[src/rtl/calc_sequencer.sv]
// ============================================================================
// Module   : calc_sequencer
// Brief    : Instruction FIFO plus issue/write-back FSM for the calculator ALU.
// Revision : 1.0
// ============================================================================
`default_nettype none

module calc_sequencer #(
    parameter int DEPTH = 4,
    parameter int CNTW  = 8
) (
    input  logic            Clock,
    input  logic            Resetn,
    input  logic [4:0]      Instr,
    input  logic            InstrValid,
    output logic            InstrReady,
    output logic            Perform,
    output logic [2:0]      OP,
    output logic [1:0]      K,
    input  logic [4:0]      R0,
    input  logic [4:0]      R1,
    input  logic [4:0]      R2,
    input  logic [4:0]      R3,
    output logic [4:0]      a,
    output logic [4:0]      b,
    output logic [4:0]      c,
    output logic [4:0]      d,
    output logic            Done,
    output logic            Busy,
    output logic [CNTW-1:0] InstrCount
);

    localparam int PW = $clog2(DEPTH);

    typedef enum logic [1:0] {
        S_IDLE  = 2'd0,
        S_ISSUE = 2'd1,
        S_WB    = 2'd2
    } state_t;

    state_t          state_q, state_d;
    logic [4:0]      mem_q [DEPTH];
    logic [4:0]      mem_d [DEPTH];
    logic [PW-1:0]   wr_ptr_q, wr_ptr_d;
    logic [PW-1:0]   rd_ptr_q, rd_ptr_d;
    logic [PW:0]     occ_q, occ_d;
    logic [2:0]      op_q, op_d;
    logic [1:0]      k_q, k_d;
    logic [4:0]      reg_q [4];
    logic [4:0]      reg_d [4];
    logic [CNTW-1:0] cnt_q, cnt_d;

    logic            full, empty, push, pop, bypass;
    logic [4:0]      head;
    logic [4:0]      r_in [4];

    always_comb begin
        full       = (occ_q == DEPTH[PW:0]);
        empty      = (occ_q == '0);
        InstrReady = Resetn && !full;
        push       = InstrValid && InstrReady;
        // An instruction arriving during WB into an empty FIFO is forwarded straight to issue.
        bypass     = empty && push && (state_q == S_WB);
        head       = bypass ? Instr : mem_q[rd_ptr_q];
        r_in[0]    = R0;
        r_in[1]    = R1;
        r_in[2]    = R2;
        r_in[3]    = R3;
    end

    always_comb begin
        state_d = state_q;
        pop     = 1'b0;
        op_d    = op_q;
        k_d     = k_q;
        reg_d   = reg_q;
        cnt_d   = cnt_q;
        case (state_q)
            S_IDLE: begin
                if (!empty) begin
                    pop     = 1'b1;
                    state_d = S_ISSUE;
                end
            end
            S_ISSUE: begin
                state_d = S_WB;
                case (op_q)
                    3'b000: begin
                        reg_d[0] = R0;
                        reg_d[1] = R1;
                        reg_d[2] = R2;
                        reg_d[3] = R3;
                    end
                    3'b011:  reg_d[k_q] = r_in[k_q];
                    default: reg_d[0]   = R0;
                endcase
            end
            S_WB: begin
                cnt_d = cnt_q + CNTW'(1);
                if (!empty || push) begin
                    pop     = 1'b1;
                    state_d = S_ISSUE;
                end else begin
                    state_d = S_IDLE;
                end
            end
            default: state_d = S_IDLE;
        endcase
        if (pop) begin
            {op_d, k_d} = head;
        end
    end

    always_comb begin
        mem_d    = mem_q;
        wr_ptr_d = wr_ptr_q;
        rd_ptr_d = rd_ptr_q;
        if (push) begin
            mem_d[wr_ptr_q] = Instr;
            wr_ptr_d        = wr_ptr_q + PW'(1);
        end
        if (pop) begin
            rd_ptr_d = rd_ptr_q + PW'(1);
        end
        occ_d = occ_q + {{PW{1'b0}}, push} - {{PW{1'b0}}, pop};
    end

    always_ff @(posedge Clock) begin
        if (!Resetn) begin
            state_q  <= S_IDLE;
            wr_ptr_q <= '0;
            rd_ptr_q <= '0;
            occ_q    <= '0;
            op_q     <= '0;
            k_q      <= '0;
            reg_q    <= '{default: 5'd0};
            cnt_q    <= '0;
        end else begin
            state_q  <= state_d;
            wr_ptr_q <= wr_ptr_d;
            rd_ptr_q <= rd_ptr_d;
            occ_q    <= occ_d;
            op_q     <= op_d;
            k_q      <= k_d;
            reg_q    <= reg_d;
            cnt_q    <= cnt_d;
        end
    end

    always_ff @(posedge Clock) begin
        mem_q <= mem_d;
    end

    assign Perform    = (state_q == S_ISSUE);
    assign Done       = (state_q == S_WB);
    assign Busy       = (occ_q != '0) || (state_q != S_IDLE);
    assign OP         = op_q;
    assign K          = k_q;
    assign a          = reg_q[0];
    assign b          = reg_q[1];
    assign c          = reg_q[2];
    assign d          = reg_q[3];
    assign InstrCount = cnt_q;

endmodule

`default_nettype wire
[config.mk]
export PLATFORM = ihp-sg13g2
export DESIGN_NAME = calc_sequencer
export DESIGN_NICKNAME = d
export VERILOG_FILES = /design/src/rtl/calc_sequencer.sv
export SDC_FILE = /design/constraint.sdc
export NUM_CORES = 1
export LEC_CHECK = 0
export BUFFER_PORTS_ARGS = -buffer_cell sg13g2_buf_2
export CAP_MARGIN = 20
export CORE_UTILIZATION = 50
export CTS_BUF_LIST = sg13g2_buf_16
export DETAILED_ROUTE_END_ITERATION = 10
export GPL_ROUTABILITY_DRIVEN = 0
export PLACE_DENSITY_LB_ADDON = 0.2
export SYNTH_ARGS = -nofsm -noshare
export SYNTH_HDL_FRONTEND = slang
export SYNTH_SLANG_ARGS = --single-unit
[constraint.sdc]
create_clock -name Clock -period 1.7 [get_ports Clock]
set_clock_uncertainty 0.1 [all_clocks]
set_input_delay 0.085 -clock Clock [delete_from_list [all_inputs] [get_ports Clock]]
set_output_delay 0.085 -clock Clock [all_outputs]
set_load 0.05 [all_outputs]
# Word level (Yosys, flattened, before mapping)
# Cells that the tools add are included.
# Widths: inputs -> output; s select.
# classes
n_addsub	5
n_lt_le_gt_ge	5
n_eq_ne	5
n_reduce_logical	17
muxes	21
n_bitwise	3
# op_table
operator	n
$bwmux 20	2
$mux 5	8
$pmux 15 s2	1
$bmux 5 s2	2
$demux 5 s2	2
$ge 3x3->1 const B	3
$not 2->3	3
$add 8x1->8 const B	1
$logic_and 1x1->1	6
$logic_not 3->1	2
$lt 3x1->1 const B	2
$pmux 2 s3	1
$add 2x1->2 const B	2
$reduce_bool 2->1	2
$add 3x1->3	1
$eq 3x2->1 const B	1
$eq 3x3->1 const B	1
$mux 1	3
$reduce_bool 3->1	1
$sub 3x1->3	1
$eq 2x1->1 const B	1
$eq 2x2->1 const B	1
$logic_not 1->1	2
$logic_not 2->1	1
other kinds (5)	6
# word_totals
reg_bits	62
output_inout_bits	37

# Longest topological paths before layout
# Gate-level depths: netlist of run 1.
# logic_depth
ltp_word	8
mapped_depth	7
mapped_depth_nobuf	5

# Worst setup path before layout of run 1
# OpenSTA, ideal clock, no wires.
# synth_path
kind	reg2reg
startpoint	register state_q[0]
endpoint	register reg_q, in the netlist b[1]
required_time_ns	1.483
setup_ns	0.117
t_arrival_ns	1.050
path_stages_with_launch	7
setup_slack_ns	0.433
n_path_buf	1
cell_sequence	dfrbpq_1 -> nor2b_2 -> nor2b_2 -> o21ai_1 -> buf_2 -> mux2_1 -> and2_1
# synth_between
elab_chain_cells	2
# synth_lines
item	line	source
start, declared	41	state_t state_q, state_d;
start signal, assigned	139	state_q <= state_d;
$eq 2x1->1	--	
net Perform	17	output logic Perform,
$reduce_and 2->1 (no line)	--	
end signal, assigned	145	reg_q <= reg_d;
end, declared	49	logic [4:0] reg_q [4];
# The timed path passes the listed nets, and every way through them passes these cells.
# A chain may end at the register's enable or synchronous reset.

# Final worst setup path of run 1
# layout_path
startpoint	input Resetn
endpoint	output InstrReady
# layout_between
elab_chain_cells	1
# layout_lines
item	line	source
start, declared	13	input logic Resetn,
$logic_and 1x1->1	60	InstrReady = Resetn && !full;
end, declared	16	output logic InstrReady,
# No other way between the ends.

==> results of run 1 <==
## synth_stat cells, types with 2 or more instances
cell      instances  area (sq um)
buf_1             7         50.80
nand2_2           2         21.77
mux2_1           46         834.6
nor2_1           25         181.4
buf_2             6         54.43
or2_1             2         18.14
nor2b_2           2         25.40
dfrbpq_1         62          3037
nand3b_1          2         25.40
xnor2_1           5         72.58
nand3_1           6         54.43
a21oi_2           2         29.03
o21ai_1          11         99.79
nand4_1           2         21.77
nor3_1            3         27.22
nor2b_1          16         145.2
inv_1             4         21.77
and2_1           23         208.7
nand2_1           8         58.06
mux4_1            5         190.5
xor2_1            7         101.6
a21oi_1           5         45.36
## flip-flops by register name (all words and copies together) (netlist names), 3 cells and up
signal and flops:
InstrCount 8, OP 3, a 5, b 5
c 5, d 5, mem_q 20, occ_q 3
## power groups by stage
stage	clock network, uW	logic, uW	registers [uW]
floorplan	0	815	2740
global placement	0	1250	2570
detailed placement	0	1260	2580
CTS	1980	1280	2570
global route	2030	1380	2600
finish	1950	1270	2570
## final cells by class
cell class              instances  area, sq um  area share
clock inverters                 2        10.89    0.001512
multi-input cells             177         2239      0.3109
inverters                       5        29.03    0.004031
flip-flops and latches         62         3037      0.4218
clock buffers                  17        771.1      0.1071
tie cells                      62        450.0     0.06248
repair buffers                 73        664.1     0.09221
## path summary, 6_finish.rpt
path                           start             endpoint  slack [ps]  cells after the start
setup / recovery              Resetn           InstrReady         350                      6
hold / removal              Instr[1]  mem_q[11]$_DFFE_PP_          10                      2
setup reg to reg  OP[0]$_SDFFE_PN0P_    a[2]$_SDFFE_PN0P_         410                      4
hold reg to reg   mem_q[7]$_DFFE_PP_   mem_q[7]$_DFFE_PP_         210                      1
## cells by family after synthesis
logic type | after synthesis | share of synthesized area
and+or+nand+nor | 95 | 0.1566
DFF | 62 | 0.5567
muxes | 51 | 0.1879
buffers and inverters | 20 | 0.03159
AOI/OAI and AO/OA | 19 | 0.03391
xor gates and xnor gates | 12 | 0.03193
other | 1 | 0.001330
## placed cells by master (no fill, tap or decap), drive strengths merged
cell type,instances
nand3,6
a21oi,7
inv,7
nand4,2
and2,23
xor2,7
nor3,4
buf,88
and4,1
nor2,25
nand3b,2
nor4,1
mux4,5
nor2b,18
dfrbpq,62
or2,2
a22oi,1
nand2,10
xnor2,5
mux2,46
o21ai,11
dlygate4sd3,2
nand2b,1
tiehi,62
## metal layers
metal / vias up / global-route usage / wire length (um)
Metal5: - / 0 / 0
Metal3: 6 / 0.1030 / 3927
Metal4: 0 / 0 / 27
Metal1: 1149 / - / -
Metal2: 904 / 0.1705 / 4915
## metrics by stage
step                      power (uW)  std cells  cell area (sq um)  worst slack (ps)  hold slack, ps
final                           5792        398               7201             348.4           10.75
after global routing            6012        398               7201             230.4           12.35
after CTS                       5828        398               7201             323.4           3.100
after detailed placement        3845        377               6387             412.1           178.6
after global placement          3825        377               6387             399.5           177.1
after floorplan                 3556        321               5899             433.2           114.2
==> run metrics, run 1 <==
Remaining Overflow, GRT 0; CP required 1510 ps; CTS Buf Count 17; clk slew on worst S/H paths 20 ps; Setup Viol. Count Final 0; crit path max-delay cell type dlygate4sd3_1; Post-Syn Area between 5000 and 6000 sq um; CP Launch Type input pin; crit-path cells dlygate4sd3_1, buf_2, buf_1, inv_1, a21oi_1, buf_2; Combinational Power Share 0.219; area of the die a little under 20000 sq um; post-CTS resize count 0; Reg power frac 0.444; P&R area growth vs syn 31.99%; Slew Viols, Final 0; Hold Buf Count CTS 2; WP buf/inv 5; DRT Wirelength approximately 9000 um; synthesized instance count 260; number of post-CTS setup repair buffers 0; initial antenna violation count 0; Most common cell on crit path buf_2; Crit path max-delay family buffers and inverters; fill count 511; die height between 100 and 150 um; Synth cell types 31; unrepaired setup endpoints after global routing no; yosys warns 1; average wire per standard cell 22.29 um; GRT Total Usage 0.06636; Worst path max stage delay 350 ps; Final Cycle Share 0.7951; Worst EP arrival 1170 ps; worst min path class in2reg; Avg Inst Size Synth ~21 sq um; CTS tree done; Yosys reg bits just over 60; Sw Ratio 0.2349; ratio of cells with drive above 1 in the final layout 0.2286; row cnt 27; # Taps 0; fmax about 740 MHz; # H-tree levels 4; VDD IR-drop max 14720 uV; Power Dens Cells between 800 and 900 nW/um^2; clock share of power 0.337; first-pass GRT wire length around 14000 um; CORE AREA around 11000 sq um; IO Count 65; Hold Fails Final Rpt 0; # DRC 0; vias in the first global route ~2300; Die W ~140 um; outcome finished with violations; Post-synth top flop dfrbpq_1; Post-Route Setup TNS 0 ps; ANT cells 0; Tmin final about 1400 ps; sequential fraction of the synthesis area 0.5567; via/cell ratio roughly 5.2; Worst-Margin Slew about 390 ps; DP Wirelength approximately 6600 um; crit path kind in2out; crit-path max FO 8; Max Cap Viol 0; clk root buf buf_16; maximum clock path buffer count 2; Max-slew headroom 0.8447; PortBufs 64; TritonCTS sink count 62; switching power 1360 uW; nets about 430; Internal Pwr Total approximately 4400 uW; worst skew pair latency roughly 210 ps; max-fanout violation count 1; initial core utilization 0.5132; failing checks fanout limit; leakage between 0.2 and 0.3 uW; DR vias just over 2000; largest net degree at the start of global routing 17; DRT Pass-1 Iters 4; Crit. End Element output pin; final core occ 0.6774; remaining antenna violation count 0; 1st-iter DRT viols 92
Power figures use the tool's default switching activity.
==> inputs of run 2 (changes only) <==
--- a/config.mk
+++ b/config.mk
@@ -5,6 +5,7 @@
 export SDC_FILE = /design/constraint.sdc
 export NUM_CORES = 1
 export LEC_CHECK = 0
+export ABC_AREA = 1
 export BUFFER_PORTS_ARGS = -buffer_cell sg13g2_buf_2
 export CAP_MARGIN = 20
 export CORE_UTILIZATION = 50
==> constraint.sdc (replaced) <==
create_clock -name Clock -period 1.1 [get_ports Clock]
set_clock_uncertainty 0.1 [all_clocks]
set_input_delay 0.055 -clock Clock [delete_from_list [all_inputs] [get_ports Clock]]
set_output_delay 0.055 -clock Clock [all_outputs]
set_load 0.05 [all_outputs]
==> run 2 against run 1 <==
  * The flow finishes with violations (fanout limit, setup timing)
  * Design area grew 22%
  * Hold slack is essentially flat
  * Critical endpoint is now rd_ptr_q[1]$_SDFFE_PN0P_
  * Cell count grew 56%
  * Sequential share of layout area shrank 7.5 points
  * Die area grew 2.6%
  * Largest cell class unchanged
==> run metrics, run 2 <==
vias in the first global route roughly 3200; failing checks fanout limit, setup timing; yosys warns 1; 1st-iter DRT viols 191; fin area 8809 sq um; Worst path max stage delay about 190 ps; Largest Register mem_q; Die W between 100 and 150 um; sequential fraction of the synthesis area 0.5378; outcome finished with violations; IO Count 65; Post-synth top flop dfrbpq_1; DRT Pass-1 Iters 4; average wire per standard cell between 20 and 25 um; # Taps 0; synthesized instance count roughly 370; WP buf/inv 2; DRT Wirelength approximately 14000 um; Reg power frac 0.397; CTS Buf Count 17; leakage approximately 0.21 uW; unrepaired setup endpoints after global routing yes; # DRC 0; DR vias 3358; GRT Total Usage 0.09154; Tmin final 1191 ps; Placed Area 7145 sq um; area leader, netlist dfrbpq_1; crit path kind reg2reg; commonest non-fill, non-tap cells in the layout buf_2, tiehi, buf_1, o21ai_1; commonest non-fill, non-tap cell in the layout buf_2; clk slew on worst S/H paths about 20 ps; Hold Fails Final Rpt 0; max-fanout violation count 1; fmax between 800 and 900 MHz; crit path max-delay cell type dfrbpq_2; fill count around 390; Max Cap Viol 0; Internal Pwr Total between 7000 and 8000 uW; Post-Route Setup TNS -750.1 ps; Setup Viol. Count Final 18; max FFs per register 20; ratio of cells with drive above 1 in the final layout 0.3102; crit-path max FO 4; Max-slew headroom 0.9164; switching power between 3000 and 4000 uW; # H-tree levels 4; Avg Inst Size Synth approximately 15 sq um; WHS Path Cells 3; Remaining Overflow, GRT 0; via/cell ratio 5.425; Sw Ratio 0.3000; Yosys reg bits 62; die height roughly 140 um; worst skew pair latency approximately 210 ps; first-pass GRT wire length 20480 um; area of the multi-input gates roughly 2500 sq um; setup ws final -90.71 ps; maximum clock path buffer count 2; area of the die 19960 sq um; Combinational Power Share 0.309; ANT cells 0; CP Depth 11; final hold slack around 10 ps; Slew Viols, Final 0; crit-path cells nor2_2, nand2_2, nand3_1, nand2_1, nand2_2, nand2_2, buf_1, inv_2, nor2_2, nor2_2, nor3_2; worst min path class in2reg; most common cell in the synthesized netlist dfrbpq_1; Crit path max-delay family simple AND/OR/NAND/NOR gates; Worst-Margin Slew between 200 and 250 ps; Final Cycle Share 1.082; nets roughly 640; CTS tree done; R2R cell count 11; VDD IR-drop max ~13000 uV; clock share of power 0.294; PortBufs 64; clk root buf buf_16; CP Launch Type register; Post-Syn Area ~5600 sq um; Worst EP arrival about 1200 ps; Crit. End Element register; remaining antenna violation count 0; CORE AREA approximately 11000 sq um; CP required 1080 ps; initial antenna violation count 0; Synth area leaders dfrbpq_1, o21ai_1, a21oi_1; initial core utilization 0.5241; DP Wirelength about 9000 um; commonest cells in the netlist dfrbpq_1, nand2_1, o21ai_1; TritonCTS sink count slightly above 60; row cnt 27; Power Dens Cells between 1000 and 1500 nW/um^2; Synth cell types 26; top cell type's share of synthesized area 0.5378; P&R area growth vs syn 55.96%; largest net degree at the start of global routing 17; Register Area a little over 3000 sq um
run 2: cell types whose count changed in the layout (fill, tap and decap cells not counted), moves of 12 or more:
cell	delta
nor2_1	-15
buf_2	+14
nand2_2	+14
a21oi_2	+12
o21ai_1	+46
buf_1	+53
and2_1	-22
nand2_1	+44
nor2_2	+15
mux2_1	-46
inv_1	+32
a21oi_1	+34
dlygate4sd3_1	+19
run 2: power by group through the flow:
stage	registers (uW)	clock network (uW)	logic [uW]
6_report	4260	3150	3310
5_1_grt	4310	3280	3570
4_1_cts	4240	3160	2940
3_5_place_dp	4250	0	2830
3_3_place_gp	4240	0	2780
2_1_floorplan	4720	0	1460
run 2: final timing paths:
path / from / end / slack [ps]
max: occ_q[1]$_SDFF_PN0_ / rd_ptr_q[1]$_SDFFE_PN0P_ / -90
min: Instr[0] / mem_q[10]$_DFFE_PP_ / 10
max reg2reg: occ_q[1]$_SDFF_PN0_ / rd_ptr_q[1]$_SDFFE_PN0P_ / -90
min reg2reg: mem_q[17]$_DFFE_PP_ / mem_q[17]$_DFFE_PP_ / 190
run 2: tightest hold or removal path, stage by stage:
cell and delay [ps]:
buf_2 60, inv_1 90, o21ai_1 80
run 2: kinds of logic (layout without fill, tap and decap cells):
family,Yosys count,after routing,synth area share
and+or+nand+nor,131,131,0.1931
AOI/OAI and AO/OA,121,121,0.2056
DFF,62,62,0.5378
buffers and inverters,49,240,0.05461
xor gates and xnor gates,3,3,0.007710
other,1,62,0.001285
run 2: layer usage:
metal   up-vias  wire, um  track usage
Metal1     1713         -            -
Metal2     1503      7733       0.2528
Metal3      142      5184       0.1249
Metal4        0       844     0.004431
Metal5        -         0            0
run 2: layout make-up:
type                            count  area share
Clock buffer                       17     0.08754
Clock inverter                     14    0.008651
Inverter                           37     0.02678
Multi-Input combinational cell    255      0.2828
Sequential cell                    62      0.3469
Tie cell                           62     0.05108
Timing Repair Buffer              172      0.1963
run 2: timing repair:
| action | CTS | global route |
|---|---|---|
| endpoints found under the setup margin | 17 | 52 |
| hold buffers | 21 | 0 |
| gates resized for setup | 11 | 39 |
| setup buffers | 10 | 27 |
| endpoints found under the hold margin | 22 | 0 |
| pin swaps | 8 | 14 |
run 2: metrics by stage:
stage / instances / util / power (uW) / setup WS (ps)
final: 619 / 0.8173 / 10720 / -90.71
after global routing: 619 / 0.8173 / 11170 / -171.9
after CTS: 595 / 0.7833 / 10340 / -31.82
after detailed placement: 533 / 0.6630 / 7078 / -86.05
after global placement: 533 / 0.6630 / 7021 / -41.03
after floorplan: 428 / - / 6181 / -106.1
